[src/rtl/systolic_ctrl.sv]
// Sequencing controller for an NxN systolic matmul array: flushes the PEs, emits the
// skewed per-lane A/B feed schedule for a K-deep product, waits out the drain, pulses done.
module systolic_ctrl #(
    parameter int N        = 2,
    parameter int K_MAX    = 16,
    parameter int PIPE_LAT = 3,
    parameter int KW       = $clog2(K_MAX + 1)
) (
    input  logic            clk,
    input  logic            rst,
    input  logic            start,
    input  logic [KW-1:0]   k_len,
    input  logic            abort,
    output logic            clear,
    output logic [N-1:0]    lane_valid,
    output logic [N*KW-1:0] lane_k,
    output logic            busy,
    output logic            done,
    output logic            err
);
    localparam int C_LEN = 2 * N - 2 + PIPE_LAT;
    localparam int D_LEN = N + PIPE_LAT - 2;
    localparam int F_MAX = K_MAX + N - 1;
    localparam int M1    = (C_LEN > D_LEN) ? C_LEN : D_LEN;
    localparam int M2    = (M1 > F_MAX) ? M1 : F_MAX;
    localparam int CW    = $clog2(M2 + 1);

    typedef enum logic [2:0] {IDLE, CLEAR, FEED, DRAIN, DONE} state_t;

    state_t            state_reg;
    logic [CW-1:0]     cnt_reg;
    logic [KW-1:0]     k_reg;
    logic              clear_reg;
    logic              busy_reg;
    logic              done_reg;
    logic              err_reg;
    logic [N-1:0]      lane_valid_reg;
    logic [N*KW-1:0]   lane_k_reg;

    logic [CW:0]       step_next;
    logic [CW:0]       feed_end;
    logic [N-1:0]      lane_valid_next;
    logic [N*KW-1:0]   lane_k_next;

    // Step index the lanes will present next cycle; 0 when FEED is about to be entered.
    assign step_next = (state_reg == FEED) ? ({1'b0, cnt_reg} + (CW+1)'(1)) : '0;
    assign feed_end  = (CW+1)'(k_reg) + (CW+1)'(N - 1) - (CW+1)'(1);

    genvar gi;
    generate
        for (gi = 0; gi < N; gi++) begin : g_lane
            localparam logic [CW:0] IDX = (CW+1)'(gi);
            logic [CW:0] rel;
            assign rel = step_next - IDX;
            assign lane_valid_next[gi] = (step_next >= IDX) && (rel < (CW+1)'(k_reg));
            assign lane_k_next[gi*KW +: KW] = lane_valid_next[gi] ? rel[KW-1:0] : '0;
        end
    endgenerate

    always_ff @(posedge clk) begin
        if (rst) begin
            state_reg      <= IDLE;
            cnt_reg        <= '0;
            k_reg          <= '0;
            clear_reg      <= 1'b0;
            busy_reg       <= 1'b0;
            done_reg       <= 1'b0;
            err_reg        <= 1'b0;
            lane_valid_reg <= '0;
            lane_k_reg     <= '0;
        end else begin
            done_reg <= 1'b0;
            err_reg  <= 1'b0;
            case (state_reg)
                IDLE: begin
                    if (start && !abort) begin
                        if ({1'b0, k_len} <= (KW+1)'(K_MAX)) begin
                            k_reg     <= k_len;
                            cnt_reg   <= '0;
                            clear_reg <= 1'b1;
                            busy_reg  <= 1'b1;
                            state_reg <= CLEAR;
                        end else begin
                            err_reg <= 1'b1;
                        end
                    end
                end
                CLEAR: begin
                    if (abort) begin
                        state_reg <= IDLE;
                        clear_reg <= 1'b0;
                        busy_reg  <= 1'b0;
                        cnt_reg   <= '0;
                    end else if (cnt_reg == CW'(C_LEN - 1)) begin
                        clear_reg <= 1'b0;
                        cnt_reg   <= '0;
                        if (k_reg == '0) begin
                            busy_reg  <= 1'b0;
                            done_reg  <= 1'b1;
                            state_reg <= DONE;
                        end else begin
                            lane_valid_reg <= lane_valid_next;
                            lane_k_reg     <= lane_k_next;
                            state_reg      <= FEED;
                        end
                    end else begin
                        cnt_reg <= cnt_reg + CW'(1);
                    end
                end
                FEED: begin
                    if (abort) begin
                        state_reg      <= IDLE;
                        busy_reg       <= 1'b0;
                        cnt_reg        <= '0;
                        lane_valid_reg <= '0;
                        lane_k_reg     <= '0;
                    end else if ({1'b0, cnt_reg} == feed_end) begin
                        lane_valid_reg <= '0;
                        lane_k_reg     <= '0;
                        cnt_reg        <= '0;
                        if (D_LEN == 0) begin
                            busy_reg  <= 1'b0;
                            done_reg  <= 1'b1;
                            state_reg <= DONE;
                        end else begin
                            state_reg <= DRAIN;
                        end
                    end else begin
                        cnt_reg        <= cnt_reg + CW'(1);
                        lane_valid_reg <= lane_valid_next;
                        lane_k_reg     <= lane_k_next;
                    end
                end
                DRAIN: begin
                    if (abort) begin
                        state_reg <= IDLE;
                        busy_reg  <= 1'b0;
                        cnt_reg   <= '0;
                    end else if (cnt_reg == CW'(D_LEN - 1)) begin
                        cnt_reg   <= '0;
                        busy_reg  <= 1'b0;
                        done_reg  <= 1'b1;
                        state_reg <= DONE;
                    end else begin
                        cnt_reg <= cnt_reg + CW'(1);
                    end
                end
                DONE: begin
                    state_reg <= IDLE;
                end
                default: begin
                    state_reg <= IDLE;
                end
            endcase
        end
    end

    assign clear      = clear_reg;
    assign busy       = busy_reg;
    assign done       = done_reg;
    assign err        = err_reg;
    assign lane_valid = lane_valid_reg;
    assign lane_k     = lane_k_reg;

endmodule

[config.mk]
export PLATFORM = asap7
export DESIGN_NAME = systolic_ctrl
export DESIGN_NICKNAME = d
export VERILOG_FILES = /design/src/rtl/systolic_ctrl.sv
export SDC_FILE = /design/constraint.sdc
export NUM_CORES = 1
export LEC_CHECK = 0
export BUFFER_PORTS_ARGS = -buffer_cell BUFx4_ASAP7_75t_R
export CAP_MARGIN = 30
export CORE_MARGIN = 2
export CORE_UTILIZATION = 50
export CORNER = TC
export CTS_BUF_LIST = BUFx4_ASAP7_75t_R
export CTS_CLUSTER_SIZE = 14
export DETAILED_ROUTE_END_ITERATION = 7
export HOLD_SLACK_MARGIN = 15.0
export PLACE_DENSITY = 0.74
export SYNTH_ARGS = -nofsm -noshare
export SYNTH_HDL_FRONTEND = slang
export SYNTH_SLANG_ARGS = --single-unit
[constraint.sdc]
# times in ps, capacitances in fF
create_clock -name clk -period 250 [get_ports clk]
set_input_delay 25 -clock clk [delete_from_list [all_inputs] [get_ports clk]]
set_output_delay 25 -clock clk [all_outputs]
set_load 5 [all_outputs]
==> flow_summary.yaml, run 1 <==
clock_network:
  clk_pin_slew_ps: 23
  clock_latency_ps: 55
  htreeDepth: 2
  cts_buffers: 5
  clock_sink_count: 29
  clock_path_buffers: 2
  cts_tree: "built"
  root_buffer: "BUFx4"
die:
  die-area_um2: 129
  core-area_um2: 51.2
  initial_utilization_pct: 53.2
  die_y_um: 11.4
  rows: 26
  die_x_um: 11.4
  io_pins: 25
worst_setup_path:
  r2r_start: "cnt_reg[0]"
  start_kind: "flip-flop"
  cp.arrival_ps: 334
  required_ps: 300
  path_max_fanout: 6
  rr_endpoint: "lane_k[0]"
  r2r_cells: 6
  end_kind: "flip-flop"
  critical_path_class: "flip-flop to flip-flop"
  startpoint: "cnt_reg[0]"
  endpoint: "lane_k[0]"
  rrSetupSlack_ps: -34
layout:
  fin_cells: 337
  fin_nets: 293
  num_antenna_cells: 0
  fin_area_um2: 34.4
  multi_input_area_um2: 15.3
  nFillCells: 272
  drive_gt1_share_pct: 44.2
  largest_register_ffs: 10
  regArea_um2: 8.46
  syn2layout_area_growth_pct: 26.4
sta:
  hold_violations: 0
  min_period_ps: 284
  clock.fmax_mhz: 3520
  period_share_pct: 114
  postLayoutSetupSlackWorst_ps: -33.9
  rsz0062_at_grt: "true"
  relSlewSlack_pct: 67.9
  setup_viol: 21
  tns_ps: -367
  tightest_slew_ps: 103
  fin_skew_ps: 4.46
  slew_violations: 0
placement:
  place_area_um2: 32.5
  place_congestion: 0.528
  place_ws_ps: -30.8
  dp.cells: 316
  dp_hpwl_um: 431
  portBuffers: 24
yosys:
  synth.net_count: 234
  avgSynthCellArea_um2: 0.121
  syn_inst: 225
  yosysUniqueCellTypes: 36
  seq_area_frac_synth_pct: 31.1
  ys_ff_latch: 29
  synth_area_um2: 27.2
  ys.warnings.count: 1
flow_run:
  maxCapViolCount: 0
routing:
  vias_per_cell: 6.44
  postRouteAntennaNets: 0
  drt_iter0_drc: 67
  wl_per_cell_um: 1.67
  drt_wl_total_um: 563
  drc: 0
  via_count: 2170
  dr.pass1.iters: 4
power:
  vdd_drop_max_mv: 3.04
  power.density_mw_per_mm2: 13700
  power_leakage_nw: 37.5
global_routing:
  grt-ovfl-total: 0
  grt_max_degree: 17
  grt_pass1_wl_um: 943
  grt_pass1_vias: 1986
  track_usage_pct: 5.63
run_status:
  violations: "negative setup slack"
  status: "finished with violations"
worst_hold_path:
  hp-class: "input port to flip-flop"
cell usage after synthesis:
master / instances / share of area [%]
AND4x1: 8 / 3.0
AOI22x1: 3 / 1.6
AO22x1: 2 / 0.96
AO221x1: 3 / 1.6
MAJx2: 1 / 0.48
OR3x1: 14 / 4.5
OA31x2: 1 / 0.80
INVx1: 41 / 6.6
AO21x2: 5 / 1.9
OR4x1: 4 / 1.5
AO32x1: 3 / 1.3
AO21x1: 10 / 3.2
AO31x2: 1 / 0.86
OR2x2: 11 / 3.5
AND2x2: 7 / 2.2
OAI22x1: 3 / 1.6
XOR2x2: 3 / 1.8
XNOR2x2: 2 / 1.2
NOR3x1: 2 / 1.2
OA21x2: 8 / 3.0
AOI21x1: 9 / 3.9
NAND2x2: 1 / 0.54
AOI221x1: 3 / 2.2
OAI21x1: 1 / 0.43
NAND2x1: 6 / 1.9
AO222x2: 1 / 0.64
BUFx2: 4 / 1.1
BUFx3: 7 / 2.2
AOI211x1: 3 / 1.9
AND3x1: 11 / 3.5
DFFHQNx1: 29 / 31
NOR2x1: 4 / 1.3
OA211x2: 6 / 2.6
BUFx6f: 4 / 2.1
BUFx4f: 2 / 0.86
AND5x1: 2 / 0.86
report_power, final:
group          switching, W  total (W)  internal, W
clock             0.0000520  0.0000920    0.0000400
sequential       0.00000852   0.000165     0.000156
combinational      0.000109   0.000216     0.000107
per-layer routing:
layer | global-route usage [%] | vias up | routed length (um)
M1 | - | 894 | -
M2 | 12.4 | 1158 | 215
M7 | 0 | - | 0
M5 | 1.11 | 0 | 7
M3 | 11.1 | 106 | 273
M6 | 0 | 0 | 0
M4 | 2.63 | 12 | 66
cell type report:
cell class                 count  share of cell area (%)
timing repair buffer          69                    19.3
tap                           52                    4.41
sequential                    29                    24.6
clock buffer                   5                    1.48
clock inverter                 3                   0.593
inverter                      41                    5.26
multi-input combinational    138                    44.4
metrics by stage:
| stage | hold slack [ps] | total power (W) | util (%) |
|---|---|---|---|
| after global routing | 17.0 | 0.000487 | 67.2 |
| after global placement | 51.0 | 0.000373 | 63.4 |
| after CTS | 17.6 | 0.000469 | 66.8 |
| final | 18.3 | 0.000472 | 67.2 |
| after floorplan | 27.1 | 0.000334 | - |
| after detailed placement | 51.2 | 0.000374 | 63.4 |
repair_timing:
item,4_1_cts,5_1_grt
setup buffers,4,2
endpoints found under the hold margin,9,0
pin swaps,29,6
gates resized for setup,5,1
hold buffers,7,0
endpoints found under the setup margin,21,21
critical path, cell delays in order, from the launching register on:
cell      delay (ps)
DFFHQNx1          70
OR3x1             40
XNOR2x2           38
AOI211x1          18
OR4x1             42
OA211x2           40
AO21x2            27
placed cells by master, fill, tap and decap left out, types with 2 or more instances in the layout:
cell	Yosys	final
AOI21x1	9	9
OA211x2	6	6
XNOR2x2	2	2
AND4x1	8	8
AOI221x1	3	3
AO21x1	10	10
AND2x2	7	7
OR2x2	11	11
BUFx3	7	32
OR4x1	4	4
OA21x2	8	8
AND5x1	2	2
AO32x1	3	3
BUFx2	4	7
AO21x2	5	5
OR3x1	14	14
NOR2x1	4	4
NOR3x1	2	2
INVx2	0	3
AO221x1	3	3
XOR2x2	3	3
BUFx6f	4	6
AOI211x1	3	3
DFFHQNx1	29	29
INVx1	41	40
AOI22x1	3	3
NAND2x1	6	6
BUFx4	0	29
OAI22x1	3	3
AND3x1	11	11
worst min-delay path by stage:
stage          startpoint        to  slack [ps]  cells after the start
4_1_cts          k_len[0]  k_reg[0]          18                      3
5_1_grt          k_len[0]  k_reg[0]          17                      3
3_3_place_gp          rst     clear          51                      2
3_5_place_dp          rst     clear          51                      2
2_1_floorplan    k_len[4]       err          27                      1
6_report         k_len[0]  k_reg[0]          18                      3
logic make-up after synthesis:
group / count (synthesis) / synth area share (%)
flip-flops: 29 / 31.1
adder cells (fa/ha/maj): 1 / 0.482
XOR/XNOR: 5 / 2.95
AND/OR/NAND/NOR: 70 / 24.1
buffers and inverters: 58 / 12.9
AO/OA/AOI/OAI: 62 / 28.5
Note: power is estimated with default switching activity, not from simulation.
==> run 2, diff against run 1 <==
Settings changed: PLACE_DENSITY 0.74 to 0.73.
==> run 2 against run 1 <==
The flow still finishes with violations (negative setup slack). Power shrank 1.7%. Setup slack gained 6.1 ps. Clock-buffer cell count did not move. First-iteration DRC count shrank 37%.
==> flow_summary.yaml, run 2 (same netlist as run 1, synthesis figures left out) <==
run_status:
  status: "finished with violations"
  violations: "negative setup slack"
sta:
  period_share_pct: 111
  rsz0062_at_grt: "true"
  hold_violations: 0
  setup_viol: 21
  clock.fmax_mhz: 3600
  fin_skew_ps: 3.12
  slew_violations: 0
  min_period_ps: 278
  relSlewSlack_pct: 66.7
  tightest_slew_ps: 106
  postLayoutSetupSlackWorst_ps: -27.8
worst_setup_path:
  r2r_cells: 6
  required_ps: 300
  start_kind: "flip-flop"
  worstPathCellList: "OR3x1 -> XNOR2x2 -> AOI211x1 -> OR4x1 -> OA211x2 -> AO21x2"
  r2r_start: "cnt_reg[0]"
  rrSetupSlack_ps: -28
  critical_path_class: "flip-flop to flip-flop"
  end_kind: "flip-flop"
  rr_endpoint: "lane_k[1]"
  path_max_fanout: 6
  cp_top_family: "compound AO/OA/AOI/OAI gates"
  cp.arrival_ps: 328
  critPathBufInv: 0
  cpPeakStageDelay_ps: 70
  critPathSlowestCell: "DFFHQNx1"
clock_network:
  clock_latency_ps: 55
  root_buffer: "BUFx4"
  clk_pin_slew_ps: 21
  clock_sink_count: 29
  clock_path_buffers: 2
  cts_buffers: 5
  htreeDepth: 2
  cts_tree: "built"
placement:
  dp_hpwl_um: 440
  portBuffers: 24
  place_area_um2: 32.5
  dp.cells: 319
  place_congestion: 0.543
  place_ws_ps: -26.8
layout:
  multi_input_area_um2: 15.3
  mostFrequentLayoutCells: "39 x INVx1, 37 x BUFx3, 29 x DFFHQNx1, 29 x BUFx4, 14 x OR3x1"
  fin_nets: 293
  layout_commonest_cell: "INVx1"
  syn2layout_area_growth_pct: 25.5
  fin_area_um2: 34.2
  fin_cells: 337
  drive_gt1_share_pct: 44.2
  regArea_um2: 8.46
  nFillCells: 280
  num_antenna_cells: 0
  largest_register_ffs: 10
routing:
  via_count: 2166
  drt_iter0_drc: 42
  vias_per_cell: 6.43
  dr.pass1.iters: 3
  postRouteAntennaNets: 0
  drc: 0
  drt_wl_total_um: 561
  wl_per_cell_um: 1.66
worst_hold_path:
  hp-class: "input port to flip-flop"
  hold_end: "busy"
  holdPathStages: 3
  min_from: "rst"
global_routing:
  grt-ovfl-total: 0
  track_usage_pct: 5.42
  grt_max_degree: 17
  grt_pass1_wl_um: 894
  grt_pass1_vias: 1934
power:
  switching_power_w: 0.000168
  power_frac_comb_pct: 44.8
  p_seq_share_pct: 35.5
  p_sw_share_pct: 36.1
  internal-power_w: 0.000297
  power.density_mw_per_mm2: 13600
  clock_power_share_pct: 19.7
  power_leakage_nw: 37.0
  vdd_drop_max_mv: 2.86
die:
  core-area_um2: 51.2
  die_x_um: 11.4
  die_y_um: 11.4
  initial_utilization_pct: 53.2
  die-area_um2: 129
  rows: 26
  io_pins: 25
flow_run:
  maxCapViolCount: 0
run 2: worst max path at each step:
stage / start / endpoint / depth (start not counted)
floorplan: cnt_reg[0] / lane_k[2] / 7
global placement: cnt_reg[0] / lane_k[0] / 6
detailed placement: cnt_reg[2] / lane_k[4] / 6
CTS: cnt_reg[0] / lane_k[4] / 6
global route: cnt_reg[0] / lane_k[2] / 6
finish: cnt_reg[0] / lane_k[1] / 6
run 2: per-stage QoR:
| stage | total power, W | util, % | TNS, ps | hold slack (ps) |
|---|---|---|---|---|
| floorplan | 0.000334 | - | -256 | 27.1 |
| global placement | 0.000375 | 63.6 | -404 | 56.6 |
| detailed placement | 0.000375 | 63.6 | -416 | 57.2 |
| CTS | 0.000465 | 66.8 | -341 | 16.3 |
| global route | 0.000478 | 66.8 | -527 | 17.1 |
| finish | 0.000464 | 66.8 | -388 | 17.4 |
run 2: worst reg2reg max path, stage by stage (launching register included):
cell	delay (ps)
DFFHQNx1	70
OR3x1	40
XNOR2x2	36
AOI211x1	18
OR4x1	43
OA211x2	40
AO21x2	27
run 2: repair_timing:
item                                    CTS  global route
pin swaps                                27             5
endpoints found under the setup margin   21            21
gates resized for setup                   3             0
hold endpoints to repair                  8             0
setup buffers                             4             0
hold buffers                              6             0
run 2: cell type report:
type,count,area share [%]
Clock buffer,5,1.49
Timing Repair Buffer,69,18.8
Tap cell,52,4.44
Multi-Input combinational cell,138,44.6
Clock inverter,3,0.597
Sequential cell,29,24.7
Inverter,41,5.33
run 2: layer usage:
layer  up-vias  track usage (%)  routed length (um)
M7           -                0                   0
M6           0                0                   0
M5           0             1.40                  10
M2        1157             11.4                 229
M4          11             2.47                  53
M1         894                -                   -
M3         104             10.9                 267
run 2: power groups by stage:
| stage | Combinational [W] | Clock (W) | Sequential (W) |
|---|---|---|---|
| after floorplan | 0.000166 | 0 | 0.000168 |
| after global placement | 0.000205 | 0 | 0.000171 |
| after global routing | 0.000216 | 0.0000968 | 0.000166 |
| final | 0.000208 | 0.0000914 | 0.000165 |
| after detailed placement | 0.000205 | 0 | 0.000171 |
| after CTS | 0.000208 | 0.0000917 | 0.000165 |
==> run 3, diff against run 2 <==
Settings changed: CORE_ASPECT_RATIO from default to 1.25.
==> run 3 against run 2 <==
The run still ends with negative setup slack unresolved. Via count increased by 1.7%. Fmax increased by 1.7%. Final cell count increased by 3.6%. Critical path depth unchanged. Sequential cell count unchanged. Clock skew increased by 0.21 ps. Hold slack improved by 1.9 ps. Utilization increased by 1.9 points. Setup slack improved by 4.6 ps. Non-clock buffer count increased by 6. Routed wire length increased by 3.0%. Sequential share of layout area decreased by 0.69 points.
==> flow_summary.yaml, run 3 (same netlist as run 1, synthesis figures left out) <==
worst_setup_path:
  worstPathCellList: "OR4x1 -> XNOR2x2 -> AOI21x1 -> OR4x1 -> OA211x2 -> AO21x2"
  critPathBufInv: 0
  cp.arrival_ps: 323
  cpPeakStageDelay_ps: 68
  end_kind: "flip-flop"
  cp_top_family: "simple AND/OR/NAND/NOR gates"
  critical_path_class: "flip-flop to flip-flop"
  path_common_cell: "OR4x1"
  start_kind: "flip-flop"
  critPathSlowestCell: "DFFHQNx1"
  required_ps: 300
  path_max_fanout: 5
routing:
  drt_iter0_drc: 65
  m2Wirelength_um: 207
  via_count: 2202
  drt_wl_total_um: 578
  dr_wl_m4_um: 47
  vias_per_cell: 6.31
  routed-wl-m3_um: 311
  postRouteAntennaNets: 0
  wl_per_cell_um: 1.66
  drc: 0
  dr.pass1.iters: 3
placement:
  place_congestion: 0.543
  dp_hpwl_um: 454
  portBuffers: 24
clock_network:
  clock_latency_ps: 55
  cts_buffers: 5
  cts_tree: "built"
  clk_pin_slew_ps: 20
  htreeDepth: 2
  clock_path_buffers: 2
  root_buffer: "BUFx4"
  clock_sink_count: 29
die:
  die_x_um: 10.6
  die_y_um: 12.2
  io_pins: 25
  core-area_um2: 51.2
  initial_utilization_pct: 53.2
  rows: 29
  die-area_um2: 130
layout:
  num_antenna_cells: 0
  fin_nets: 299
  mostFrequentLayoutCells: "39 x BUFx3, 38 x INVx1, 30 x BUFx4"
  syn2layout_area_growth_pct: 29.1
  largest_register_ffs: 10
  drive_gt1_share_pct: 46.0
  layout_commonest_cell: "BUFx3"
sta:
  clock.fmax_mhz: 3660
  setup_viol: 20
  tightest_slew_ps: 107
  rsz0062_at_grt: "true"
  relSlewSlack_pct: 66.7
  fin_skew_ps: 3.33
  min_period_ps: 273
  slew_violations: 0
  period_share_pct: 109
  hold_ws_ps: 19.3
  postLayoutSetupSlackWorst_ps: -23.1
  hold_violations: 0
global_routing:
  grtUsagem3_pct: 12.7
  grtUsagem4_pct: 1.88
  grt_pass1_vias: 2087
  gr-usage-m2_pct: 10.7
  grt_max_degree: 17
  busiest_layer: "M3"
  grt_pass1_wl_um: 942
  track_usage_pct: 5.61
  grt-ovfl-total: 0
run_status:
  violations: "negative setup slack"
  status: "finished with violations"
power:
  power_leakage_nw: 38.8
  power.total_w: 0.000481
  power.density_mw_per_mm2: 13700
  vdd_drop_max_mv: 3.39
flow_run:
  maxCapViolCount: 0
worst_hold_path:
  hp-class: "input port to flip-flop"
run 3: stage by stage:
stage | setup TNS, ps | util, % | cell area [um2] | worst slack (ps) | instances
final | -267 | 68.7 | 35.2 | -23.1 | 349
after global routing | -395 | 68.7 | 35.2 | -29.0 | 349
after CTS | -269 | 68.2 | 34.9 | -24.5 | 347
after detailed placement | -416 | 64.4 | 33.0 | -29.6 | 327
after global placement | -359 | 64.4 | 33.0 | -24.8 | 327
after floorplan | -256 | - | 27.3 | -27.0 | 225
run 3: area by class of cell:
type                            instances  area (um2)
Sequential cell                        29        8.46
Tap cell                               58        1.69
Inverter                               41        1.84
Fill cell                             272        16.0
Multi-Input combinational cell        138        15.3
Clock buffer                            6       0.612
Clock inverter                          2       0.117
Timing Repair Buffer                   75        7.17
run 3: tightest hold or removal path: cells and delay by family:
kind,cells,cell delay [ps]
AND/OR/NAND/NOR,1,18
buffers and inverters,1,22
AO/OA/AOI/OAI,1,22
run 3: path summary, 6_finish.rpt:
path | start | slack, ps | cells past startpoint | end
max | cnt_reg[3] | -23 | 6 | lane_k[4]
min | k_len[0] | 19 | 3 | k_reg[0]
max reg2reg | cnt_reg[3] | -23 | 6 | lane_k[4]
min reg2reg | busy | 67 | 2 | busy
run 3: metal layers:
metal  share of wire (%)  vias up
M2                    36     1183
M3                    54      103
M7                     0        -
M1                     -      906
M6                     0        0
M5                   1.9        0
M4                   8.1       10
run 3: repair_timing:
action	in CTS	in global routing
setup buffers	5	3
endpoints found under the hold margin	5	0
pin swaps	19	19
gates cloned	1	0
hold buffers	6	0
gates resized for setup	9	3
setup endpoints to repair	21	21
run 3: power breakdown:
group	switching [W]	total (W)	internal, W
sequential	0.00000735	0.000164	0.000156
clock	0.0000498	0.0000949	0.0000451
combinational	0.000112	0.000222	0.000110
